--- src/rtl/serial_fa_adder_pkg.sv ---
// Shared types and constants for the bit-serial full-adder datapath.
//   state_t     : controller states (ST_IDLE, ST_SHIFT, ST_DONE)
//   WIDTH_MAX   : largest supported operand width
//   cnt_width() : bit count for the bit-position counter, able to hold 0..width
package serial_fa_pkg;

    typedef enum logic [1:0] {
        ST_IDLE  = 2'd0,
        ST_SHIFT = 2'd1,
        ST_DONE  = 2'd2
    } state_t;

    localparam int unsigned WIDTH_MAX = 32;

    function automatic int unsigned cnt_width(input int unsigned width);
        return $clog2(width + 1);
    endfunction

endpackage

--- src/rtl/serial_fa_adder_fa_cell.sv ---
// Purely combinational 1-bit full adder.
//   a, b, cin : addend bits and carry-in
//   s         : sum bit
//   co        : carry-out (majority of the three inputs)
module fa_cell (
    input  logic a,
    input  logic b,
    input  logic cin,
    output logic s,
    output logic co
);

    assign s  = a ^ b ^ cin;
    assign co = (a & b) | (a & cin) | (b & cin);

endmodule

--- src/rtl/serial_fa_adder.sv ---
// Bit-serial WIDTH-bit adder: one full-adder cell plus a registered carry,
// processing one operand bit per clock, LSB first.
// Optional feature: define SERIAL_FA_OVF_EN to add the signed-overflow output.
//   clk   : rising-edge clock
//   rst   : synchronous active-high reset
//   start : request an operation; accepted only in idle
//   a, b  : operands, captured on an accepted start
//   cin   : carry-in, captured on an accepted start
//   busy  : high while bits are being processed
//   done  : one-cycle pulse when sum/cout (and ovf) are updated
//   sum   : registered result, held until the next operation completes
//   cout  : registered carry-out of the MSB
//   ovf   : registered signed overflow (SERIAL_FA_OVF_EN only)
module serial_fa_adder
    import serial_fa_pkg::*;
#(
    parameter int unsigned WIDTH = 8
) (
    input  logic             clk,
    input  logic             rst,
    input  logic             start,
    input  logic [WIDTH-1:0] a,
    input  logic [WIDTH-1:0] b,
    input  logic             cin,
    output logic             busy,
    output logic             done,
    output logic [WIDTH-1:0] sum,
    output logic             cout
`ifdef SERIAL_FA_OVF_EN
    ,
    output logic             ovf
`endif
);

    localparam int unsigned CW = cnt_width(WIDTH);

    if (WIDTH < 1 || WIDTH > WIDTH_MAX) begin : g_width_check
        $error("serial_fa_adder: WIDTH out of range");
    end

    state_t           state, state_nxt;
    logic [CW-1:0]    count, count_nxt;
    logic             carry, carry_nxt;
    logic [WIDTH-1:0] a_sr, a_sr_nxt;
    logic [WIDTH-1:0] b_sr, b_sr_nxt;
    logic [WIDTH-1:0] sum_sr, sum_sr_nxt;
    logic [WIDTH-1:0] sum_nxt;
    logic             busy_nxt, done_nxt, cout_nxt;
`ifdef SERIAL_FA_OVF_EN
    logic             ovf_nxt;
`endif

    logic             bit_s_c, bit_co_c;
    logic [WIDTH:0]   sum_cat_c;

    // Single shared full-adder cell operating on the current LSBs.
    fa_cell u_fa (
        .a   (a_sr[0]),
        .b   (b_sr[0]),
        .cin (carry),
        .s   (bit_s_c),
        .co  (bit_co_c)
    );

    // New sum bit enters at the MSB; bits [WIDTH:1] are the shifted register.
    assign sum_cat_c = {bit_s_c, sum_sr};

    // Next-state and next-output logic.
    always_comb begin
        state_nxt  = state;
        count_nxt  = count;
        carry_nxt  = carry;
        a_sr_nxt   = a_sr;
        b_sr_nxt   = b_sr;
        sum_sr_nxt = sum_sr;
        sum_nxt    = sum;
        cout_nxt   = cout;
        busy_nxt   = 1'b0;
        done_nxt   = 1'b0;
`ifdef SERIAL_FA_OVF_EN
        ovf_nxt    = ovf;
`endif

        case (state)
            ST_IDLE: begin
                if (start) begin
                    a_sr_nxt  = a;
                    b_sr_nxt  = b;
                    carry_nxt = cin;
                    count_nxt = '0;
                    state_nxt = ST_SHIFT;
                    busy_nxt  = 1'b1;
                end
            end
            ST_SHIFT: begin
                carry_nxt  = bit_co_c;
                a_sr_nxt   = a_sr >> 1;
                b_sr_nxt   = b_sr >> 1;
                sum_sr_nxt = sum_cat_c[WIDTH:1];
                count_nxt  = count + CW'(1);
                if (count == CW'(WIDTH - 1)) begin
                    // Last bit: publish the result together with the done pulse.
                    state_nxt = ST_DONE;
                    done_nxt  = 1'b1;
                    sum_nxt   = sum_cat_c[WIDTH:1];
                    cout_nxt  = bit_co_c;
`ifdef SERIAL_FA_OVF_EN
                    // Carry into the MSB is the carry register on this cycle.
                    ovf_nxt   = carry ^ bit_co_c;
`endif
                end else begin
                    busy_nxt  = 1'b1;
                end
            end
            ST_DONE: begin
                state_nxt = ST_IDLE;
            end
            default: begin
                state_nxt = ST_IDLE;
            end
        endcase
    end

    // State and output registers.
    always_ff @(posedge clk) begin
        if (rst) begin
            state  <= ST_IDLE;
            count  <= '0;
            carry  <= 1'b0;
            a_sr   <= '0;
            b_sr   <= '0;
            sum_sr <= '0;
            sum    <= '0;
            cout   <= 1'b0;
            busy   <= 1'b0;
            done   <= 1'b0;
`ifdef SERIAL_FA_OVF_EN
            ovf    <= 1'b0;
`endif
        end else begin
            state  <= state_nxt;
            count  <= count_nxt;
            carry  <= carry_nxt;
            a_sr   <= a_sr_nxt;
            b_sr   <= b_sr_nxt;
            sum_sr <= sum_sr_nxt;
            sum    <= sum_nxt;
            cout   <= cout_nxt;
            busy   <= busy_nxt;
            done   <= done_nxt;
`ifdef SERIAL_FA_OVF_EN
            ovf    <= ovf_nxt;
`endif
        end
    end

endmodule

--- config.mk ---
export PLATFORM = asap7
export DESIGN_NAME = serial_fa_adder
export DESIGN_NICKNAME = d
export VERILOG_FILES = /design/src/rtl/serial_fa_adder_pkg.sv /design/src/rtl/serial_fa_adder_fa_cell.sv /design/src/rtl/serial_fa_adder.sv
export SDC_FILE = /design/constraint.sdc
export NUM_CORES = 1
export LEC_CHECK = 0
export ABC_AREA = 1
export BUFFER_PORTS_ARGS = -buffer_cell BUFx2_ASAP7_75t_R
export CAP_MARGIN = 20
export CORE_MARGIN = 1.5
export CORE_UTILIZATION = 52
export CORNER = TC
export CTS_CLUSTER_DIAMETER = 8
export DETAILED_ROUTE_END_ITERATION = 16
export PLACE_DENSITY = 0.77
export SYNTH_ARGS = -nofsm -noshare
export SYNTH_HDL_FRONTEND = slang
export SYNTH_SLANG_ARGS = --single-unit
export TNS_END_PERCENT = 30
--- constraint.sdc ---
# times in ps, capacitances in fF
create_clock -name clk -period 200 [get_ports clk]
set_clock_uncertainty 20 [all_clocks]
set_input_delay 10 -clock clk [delete_from_list [all_inputs] [get_ports clk]]
set_output_delay 10 -clock clk [all_outputs]
set_load 5 [all_outputs]
==> results.cfg, run 1 <==
[final_layout]
multiInputGateArea_sq_um = 15.19
layout-area-overhead-vs-synth_pct = 37.33
final_net_count = 355
post_layout_nonfiller_instances = 389
n_fill_cell = 284
antenna-diode-count = 0
drive_above_1_share_pct = 47.46
core_occupancy_in_the_finished_layout_pct = 74.50
combined_flip_flop_and_latch_cell_area_sq_um = 11.97

[cts]
cts_htree_levels = 2
cts.root.buffer_cell = BUFx2
clk_path_buf_depth = 2
clk_transition_reported_paths_ps = 38
cts_inserted_buffers = 5
clkLatencyLatePin_ps = 55
cts_tree = built
cts.sink_count = 41

[power]
cell_internal_pwr_w = 0.0003841
power.switching_fraction_pct = 28.39
p_sw_w = 0.0001523
max-vdd-ir-drop_v = 0.003512
post-layout-total-power_w = 0.0005364
sequentialPowerShare_pct = 49.4
clockPowerShare_pct = 26.9
power-per-cell-area_mw_per_mm2 = 13160
combPwrFrac_pct = 23.7
static-leakage-power_nw = 36.95

[critical_path]
timing.rr.end = cout$_SDFFE_PP0P_
crit_fanout = 10
timing.critical_path.to_type = register
regToRegSetupSlack_ps = -20
worstPathRequired_ps = 233
rr_worst_depth = 5
rr_startpoint = state[1]$_SDFFE_PP0P_
worst-endpoint-arrival_ps = 253
startpoint_type = register
worst_setup_path_type = register to register

[die]
core_area_sq_um = 54.72
die_wd_microns = 10.56
floorplan.io_pins = 31
floorplan.initialDensity_pct = 54.25
die-area_sq_um = 111.4
num_rows = 27
die_h_microns = 10.56

[min_path]
hold_path.class = primary input to register
worst_hold_startpoint = a[4]
min_delay_worst_endpoint = a_sr[4]$_SDFFE_PP0P_
holdPathStages = 6

[timing]
max_slew.worst_pin.slew_ps = 80.55
min_period_over_period_pct = 109.9
setup_ws_ps = -19.77
grt_setup_unrepaired = true
finalHoldWorstSlack_ps = 1.588
hold_violations = 0
fmaxAchievable_ghz = 4.550
setup-tns-final_ps = -420.9
setup_viol = 39
relSlewSlack_pct = 74.83
timing_max_transition_violations_final = 0
final.min_clock_period_ps = 219.8

[grt]
grt_max_degree = 21
grt_pass1_vias = 2231
groute.usage.overall_pct = 6.489
grt-ovfl-total = 0
wire_length_of_the_first_global_routing_pass_microns = 942

[synthesis]
synth.net_count = 243
synth-seq-area-share_pct = 40.28
synthesis.area_sq_um = 29.69
synthesis.instances = 222
synth_cell_types = 21
netlist_top_cells_area = DFFHQNx1 (40%), AOI21x1 (18%), NOR2x1 (8.3%)
yosys.area.top_type = DFFHQNx1
ys.flop_type = DFFHQNx1
synth_top_cell_area_share_pct = 40.28
postSynthRegisterBits = 41
postSynth.asyncResetShare_pct = 0
synth.yosys.warnings = 1
post_synth_most_frequent_cells = AOI21x1 (45), DFFHQNx1 (41), NOR2x1 (28), INVx1 (23), AO21x1 (18)
mean_instance_size_in_the_synthesized_netlist_sq_um = 0.1337
yosysMostFrequentCell = AOI21x1

[detailed_routing]
num_vias = 2287
drt_wl_total_microns = 566
first_pass_iteration_count_of_the_detailed_router = 2
initialDrtViolationCount = 26
wl_cell_microns = 1.455
route.detailed.drc = 0
drtAntennaViolNets = 0
vias_per_cell = 5.879

[outcome]
run_status = complete, but fails checks
violations = setup timing

[placement]
placement.io_buffers = 30
gpl.final_weighted_congestion = 0.5074
dp.cells = 319
dp_hpwl_microns = 358.6

[run]
cap_violations = 0
what timing repair did:
item                                   CTS  global route
cloned                                   1             1
hold buffers                            56             0
setup endpoints to repair               41            41
gates resized for setup                 12             6
endpoints found under the hold margin   38             0
setup buffers                            3             1
pin swaps                               17            18
sequential cells by signal, summed over array words and instances, names as in the netlist, 2 cells and up:
| signal | count |
|---|---|
| a_sr | 8 |
| b_sr | 8 |
| sum | 8 |
| sum_sr | 7 |
| count | 4 |
| state | 2 |
layout make-up:
class / instances / share of cell area [%]
inverter: 26 / 3.076
timing repair buffer: 119 / 24.46
multi-input combinational: 141 / 37.27
tap: 54 / 3.863
sequential: 41 / 29.36
clock buffer: 8 / 1.967
placed cells by master (no fill, tap or decap), drive strengths merged:
cell type,Yosys,layout
BUF,14,127
AOI21,45,45
DFFHQN,41,41
NOR2,29,29
INV,26,26
AO21,18,18
OA21,14,14
NAND2,13,13
OAI21,11,11
NAND3,4,4
AND3,3,3
OR2,2,2
AND2,1,1
FA,1,1
power groups by stage:
stage	combinational (W)	clock (W)	sequential, W
2_1_floorplan	0.0000775	0	0.000275
3_3_place_gp	0.0000958	0	0.000275
3_5_place_dp	0.0000963	0	0.000275
4_1_cts	0.000121	0.000144	0.000265
5_1_grt	0.000133	0.000152	0.000266
6_report	0.000127	0.000144	0.000265
stage by stage:
step	setup WS, ps	area [sq um]
after floorplan	-14.44	29.68
after global placement	-16.50	34.51
after detailed placement	-18.57	34.51
after CTS	-17.26	40.20
after global routing	-26.76	40.77
final	-19.77	40.77
cells by family after synthesis:
group,after synthesis,share of synthesized area (%)
fa+ha+maj,1,0.6876
compound gates,88,32.12
flops,41,40.28
simple gates,52,16.70
buf+inv,40,10.22
critical path, stage by stage, from the launching register on:
cell and delay [ps]:
DFFHQNx2 80, NAND2x2 38, BUFx12f 29, NOR2x1 17, NAND2x1 21, AOI21x1 12
worst max path at each step:
stage / startpoint / depth (start not counted) / to
global route: carry$_SDFFE_PP0P_ / 6 / sum[7]$_SDFFE_PP0P_
floorplan: state[0]$_SDFFE_PP0P_ / 6 / a_sr[1]$_SDFFE_PP0P_
global placement: state[1]$_SDFFE_PP0P_ / 5 / sum_sr[5]$_SDFFE_PP0P_
finish: state[1]$_SDFFE_PP0P_ / 5 / cout$_SDFFE_PP0P_
detailed placement: state[1]$_SDFFE_PP0P_ / 5 / sum_sr[5]$_SDFFE_PP0P_
CTS: b_sr[0]$_SDFFE_PP0P_ / 6 / sum[7]$_SDFFE_PP0P_
per-layer routing:
layer,part of all wire [%],wire [microns],GRT usage [%],up-vias
M1,-,-,-,940
M2,37,208,13.12,1193
M3,51,288,13.69,134
M4,8.8,50,2.431,20
M5,3.4,19,2.101,0
M6,0,0,0,0
M7,0,0,0,-
(Power assumes the default switching activity.)
==> run 2, diff against run 1 <==
Settings changed: CORE_UTILIZATION 52 to 60, PLACE_DENSITY 0.77 to 0.84.
Clock period 200 ps to 265 ps, I/O delays scaled along.
==> run 2 against run 1 <==
The flow now finishes without violations. Utilization increased by 4.9 points. Largest cell class unchanged. Sequential cell count unchanged. Via count decreased by 5.1%. Final area decreased by 7.8%. Worst setup slack improved by 26 ps. Non-clock buffer count decreased by 17. Sequential share of layout area increased by 2.4 points. Highest routed layer unchanged. Hold slack improved by 3.5 ps. Count of clock-buffer cells in the layout decreased by 1. Critical path depth increased by 3.
==> results.cfg, run 2 (synthesis results as in run 1) <==
[critical_path]
worst_setup_path_type = register to register
path_cells = INVx4 -> NAND2x2 -> BUFx6f -> NOR2x1 -> AOI21x1 -> BUFx2 -> AOI21x1 -> BUFx2
cp_slowest_cell = DFFHQNx1
worstPathRequired_ps = 287
startpoint_type = register
timing.critical_path.to_type = register
crit_fanout = 26
worst-endpoint-arrival_ps = 281
rr_worst_depth = 8
max_stage_delay_ps = 71

[final_layout]
layout_common_cells = BUFx2 (100), AOI21x1 (45), DFFHQNx1 (41), NOR2x1 (28), INVx1 (23)
layout.cells.most_common = BUFx2
post_layout_nonfiller_instances = 367
drive_above_1_share_pct = 41.32
layout-area-overhead-vs-synth_pct = 26.67
reg_top3 = a_sr x8, b_sr x8, sum x8
final_net_count = 338
antenna-diode-count = 0

[power]
static-leakage-power_nw = 31.47
cell_internal_pwr_w = 0.0002650
max-vdd-ir-drop_v = 0.003074
power.switching_fraction_pct = 29.00
combPwrFrac_pct = 23.2
clockPowerShare_pct = 23.1
sequentialPowerShare_pct = 53.7
p_sw_w = 0.0001082
power-per-cell-area_mw_per_mm2 = 9926

[detailed_routing]
first_pass_iteration_count_of_the_detailed_router = 3
num_vias = 2171
initialDrtViolationCount = 42
wl_m3_microns = 283
vias_per_cell = 5.916
route.m4.wl_microns = 32
drtAntennaViolNets = 0
route.detailed.drc = 0
drt_wl_total_microns = 542
wirelength_m2_microns = 200
wl_cell_microns = 1.477

[grt]
grt_pass1_vias = 2258
groute.usage.overall_pct = 7.006
grt-ovfl-total = 0
grt_max_degree = 30
wire_length_of_the_first_global_routing_pass_microns = 929

[placement]
dp.cells = 295
gpl.final_weighted_congestion = 0.5161
dp_hpwl_microns = 323.5
placement.io_buffers = 30

[cts]
cts_inserted_buffers = 5
cts.sink_count = 41
cts_tree = built
cts_htree_levels = 2
clkLatencyLatePin_ps = 54
clk_path_buf_depth = 2
cts.root.buffer_cell = BUFx2
post_cts_resize_count = 0
clk_transition_reported_paths_ps = 36

[die]
core_area_sq_um = 47.39
floorplan.io_pins = 31
die_wd_microns = 10.03
die_h_microns = 10.03
num_rows = 25
floorplan.initialDensity_pct = 62.65
die-area_sq_um = 100.7

[outcome]
run_status = completed

[timing]
setup_viol = 0
hold_violations = 0
setup-tns-final_ps = 0
fmaxAchievable_ghz = 3.866
min_period_over_period_pct = 97.60
timing_max_transition_violations_final = 0
max_slew.worst_pin.slew_ps = 103.1
final.min_clock_period_ps = 258.6
relSlewSlack_pct = 67.77

[min_path]
holdPathStages = 4
hold_path.class = primary input to register

[run]
cap_violations = 0
## run 2: final timing paths
path	start	to	slack, ps
worst max-delay path	state[0]$_SDFFE_PP0P_	carry$_SDFFE_PP0P_	6
worst min register to register	sum[3]$_SDFFE_PP0P_	sum[3]$_SDFFE_PP0P_	43
worst min-delay path	rst	sum_sr[3]$_SDFFE_PP0P_	5
worst max register to register	state[0]$_SDFFE_PP0P_	carry$_SDFFE_PP0P_	6
## run 2: final cells by class
class	count	area, sq um
Timing Repair Buffer	102	7.727
Multi-Input combinational cell	141	14.70
Sequential cell	41	11.96
Inverter	26	1.210
Tap cell	50	1.458
Fill cell	202	9.783
Clock buffer	7	0.5540
## run 2: stage by stage
| step | total power, W | util (%) | setup WS, ps | hold slack [ps] | cell area (sq um) |
|---|---|---|---|---|---|
| detailed placement | 0.0002726 | 68.15 | 25.69 | 20.06 | 32.29 |
| global placement | 0.0002720 | 68.15 | 30.58 | 19.59 | 32.29 |
| finish | 0.0003733 | 79.35 | 6.362 | 5.044 | 37.60 |
| floorplan | 0.0002660 | - | 50.56 | 1.413 | 29.68 |
| CTS | 0.0003716 | 79.17 | 4.364 | 4.090 | 37.51 |
| global route | 0.0003825 | 79.35 | -0.7219 | 5.356 | 37.60 |
## run 2: what timing repair did
item / 4_1_cts / 5_1_grt
endpoints found under the hold margin: 35 / 0
hold buffers: 64 / 0
setup endpoints to repair: 0 / 2
setup buffers: 0 / 1
## run 2: routing by layer
metal	up-vias	share of wire (%)	global-route usage, %
M1	907	-	-
M2	1147	37	13.61
M3	92	52	15.43
M4	25	5.9	2.190
M5	0	4.8	2.519
M6	0	0	0
M7	-	0	0
## run 2: critical path, delay by kind of cell, from the launching register on
kind	cells	cell delay [ps]
compound gates	2	24
buf+inv	4	91
flops	1	71
simple gates	2	40
## run 2: power groups by stage
stage | clock network (W) | registers [W] | logic [W]
after global routing | 0.0000912 | 0.000201 | 0.0000904
after floorplan | 0 | 0.000207 | 0.0000585
after detailed placement | 0 | 0.000208 | 0.0000645
after CTS | 0.0000869 | 0.000200 | 0.0000847
after global placement | 0 | 0.000208 | 0.0000640
final | 0.0000862 | 0.000200 | 0.0000866
==> run 3, diff against run 2 <==
Settings changed: ABC_AREA 1 to unset, CTS_CLUSTER_SIZE set to 25, PLACE_DENSITY 0.84 to 0.85.
==> run 3 against run 2 <==
Worst setup slack gained 3.4 ps. Synthesized area shrank 10%. Register-to-register slack gained 3 ps. Count of clock-buffer cells in the layout grew 1. Global-route usage grew 0.48 points. Critical path type unchanged. Largest cell class unchanged.
==> results.cfg, run 3 <==
[timing]
setup_viol = 0
grt_setup_unrepaired = false
setup_ws_ps = 9.748
setup-tns-final_ps = 0
max_slew.worst_pin.slew_ps = 148.5
min_period_over_period_pct = 96.32
finalHoldWorstSlack_ps = 2.759
final.min_clock_period_ps = 255.3
hold_violations = 0
timing_max_transition_violations_final = 0
fmaxAchievable_ghz = 3.918
relSlewSlack_pct = 53.59

[synthesis]
synth_top_cell_area_share_pct = 44.74
synth-seq-area-share_pct = 44.74
yosys.area.top_type = DFFHQNx1
synth_cell_types = 26
netlist_top_cells_area = DFFHQNx1 (45%), OA21x2 (14%), AOI221x1 (11%)
synth.net_count = 214
ys.flop_type = DFFHQNx1
synth.yosys.warnings = 1
yosysMostFrequentCell = DFFHQNx1
mean_instance_size_in_the_synthesized_netlist_sq_um = 0.1385
postSynthRegisterBits = 41
synthesis.instances = 193
synthesis.area_sq_um = 26.73
postSynth.asyncResetShare_pct = 0
post_synth_most_frequent_cells = DFFHQNx1 (41), OA21x2 (36), INVx1 (29), AOI221x1 (14), NAND2x1 (14)

[final_layout]
antenna-diode-count = 0
layout_common_cells = BUFx2 (85), DFFHQNx1 (40), OA21x2 (36), INVx1 (29)
cell_area_after_layout_sq_um = 34.31
reg_top3 = a_sr x8, b_sr x8, sum x8
layout.cells.most_common = BUFx2
combined_flip_flop_and_latch_cell_area_sq_um = 11.97
n_fill_cell = 174
drive_above_1_share_pct = 54.21
multiInputGateArea_sq_um = 12.26
final_net_count = 293
layout-area-overhead-vs-synth_pct = 28.37

[cts]
clkLatencyLatePin_ps = 54
cts_htree_levels = 2
clk_transition_reported_paths_ps = 36
cts.sink_count = 41
cts.root.buffer_cell = BUFx2
cts_tree = built
cts_inserted_buffers = 5
cts_setup_buffers = 0
clk_path_buf_depth = 2

[min_path]
hold_path.class = primary input to register

[grt]
wire_length_of_the_first_global_routing_pass_microns = 883
grt-ovfl-total = 0
grt_pass1_vias = 1994
groute.usage.overall_pct = 7.486
grt_max_degree = 25

[power]
max-vdd-ir-drop_v = 0.002417
power-per-cell-area_mw_per_mm2 = 10990
static-leakage-power_nw = 28.47
post-layout-total-power_w = 0.0003771

[die]
floorplan.initialDensity_pct = 62.09
die-area_sq_um = 93.57
die_h_microns = 9.673
core_area_sq_um = 43.04
die_wd_microns = 9.673
floorplan.io_pins = 31
num_rows = 24

[detailed_routing]
initialDrtViolationCount = 20
wl_cell_microns = 1.642
vias_per_cell = 6.150
num_vias = 1974
drtAntennaViolNets = 0
drt_wl_total_microns = 527
first_pass_iteration_count_of_the_detailed_router = 3
route.detailed.drc = 0

[critical_path]
path_cells = INVx3 -> NAND2x2 -> BUFx6f -> OA21x2 -> AOI221x1
startpoint_type = register
cpLargestDelayFamily = flip-flops
worstPathRequired_ps = 284
buffering_stage_count_on_the_worst_path_with_inverters_included = 2
worst_setup_path_type = register to register
worst-endpoint-arrival_ps = 274
crit_fanout = 15
max_stage_delay_ps = 82
cp_slowest_cell = DFFHQNx2
timing.critical_path.to_type = register

[placement]
dp_hpwl_microns = 326.1
post_dp_cell_area_sq_um = 29.82
placement.io_buffers = 30
gpl.final_weighted_congestion = 0.4822
dp_slack_ps = 7.698

[outcome]
run_status = completed

[run]
cap_violations = 0
## run 3: area by class of cell
| cell class | instances | share of cell area [%] |
|---|---|---|
| Timing Repair Buffer | 86 | 18.87 |
| Inverter | 31 | 4.080 |
| Clock buffer | 8 | 2.337 |
| Tap cell | 48 | 4.080 |
| Sequential cell | 41 | 34.89 |
| Multi-Input combinational cell | 107 | 35.74 |
## run 3: path summary, 6_finish.rpt
check | from | end | cells after the start | slack, ps
worst max-delay path | state[0]$_SDFFE_PP0P_ | a_sr[4]$_SDFFE_PP0P_ | 5 | 10
worst min-delay path | a[4] | a_sr[4]$_SDFFE_PP0P_ | 5 | 3
worst max register to register | state[0]$_SDFFE_PP0P_ | a_sr[4]$_SDFFE_PP0P_ | 5 | 10
worst min register to register | b_sr[3]$_SDFFE_PP0P_ | b_sr[3]$_SDFFE_PP0P_ | 1 | 40
## run 3: routing by layer
layer | global-route usage, % | up-vias | routed length (microns)
M7 | 0 | - | 0
M6 | 0 | 0 | 0
M5 | 2.553 | 0 | 17
M4 | 2.595 | 19 | 37
M3 | 16.22 | 95 | 281
M2 | 14.75 | 1043 | 191
M1 | - | 817 | -
## run 3: what timing repair did
action | 4_1_cts | 5_1_grt
endpoints found under the setup margin | 0 | 15
hold endpoints to repair | 20 | 0
resized for setup | 0 | 3
hold buffers | 50 | 0
## run 3: logic make-up (layout without fill, tap and decap cells)
logic type / count (synthesis) / in the layout / synth area share [%]
flip-flops: 41 / 41 / 44.74
buffers and inverters: 45 / 125 / 9.438
AND/OR/NAND/NOR: 35 / 35 / 12.22
adder cells (fa/ha/maj): 1 / 1 / 0.7638
AO/OA/AOI/OAI: 71 / 71 / 32.84
## run 3: power breakdown
| part | leakage, nW | total (W) | switching [W] | internal [W] |
|---|---|---|---|---|
| clock network | 0.921 | 0.000108 | 0.0000592 | 0.0000486 |
| logic | 18.3 | 0.0000698 | 0.0000327 | 0.0000371 |
| registers | 9.23 | 0.000200 | 0.00000614 | 0.000193 |
## run 3: metrics by stage
step	utilization, %	cells
global placement	69.28	263
finish	79.71	321
detailed placement	69.28	263
CTS	79.61	321
global route	79.71	321
floorplan	-	193
## run 3: worst reg2reg max path, stage by stage, from the launching register on
cell      delay, ps
DFFHQNx2         82
INVx3            31
NAND2x2          27
BUFx6f           33
OA21x2           29
AOI221x1         18
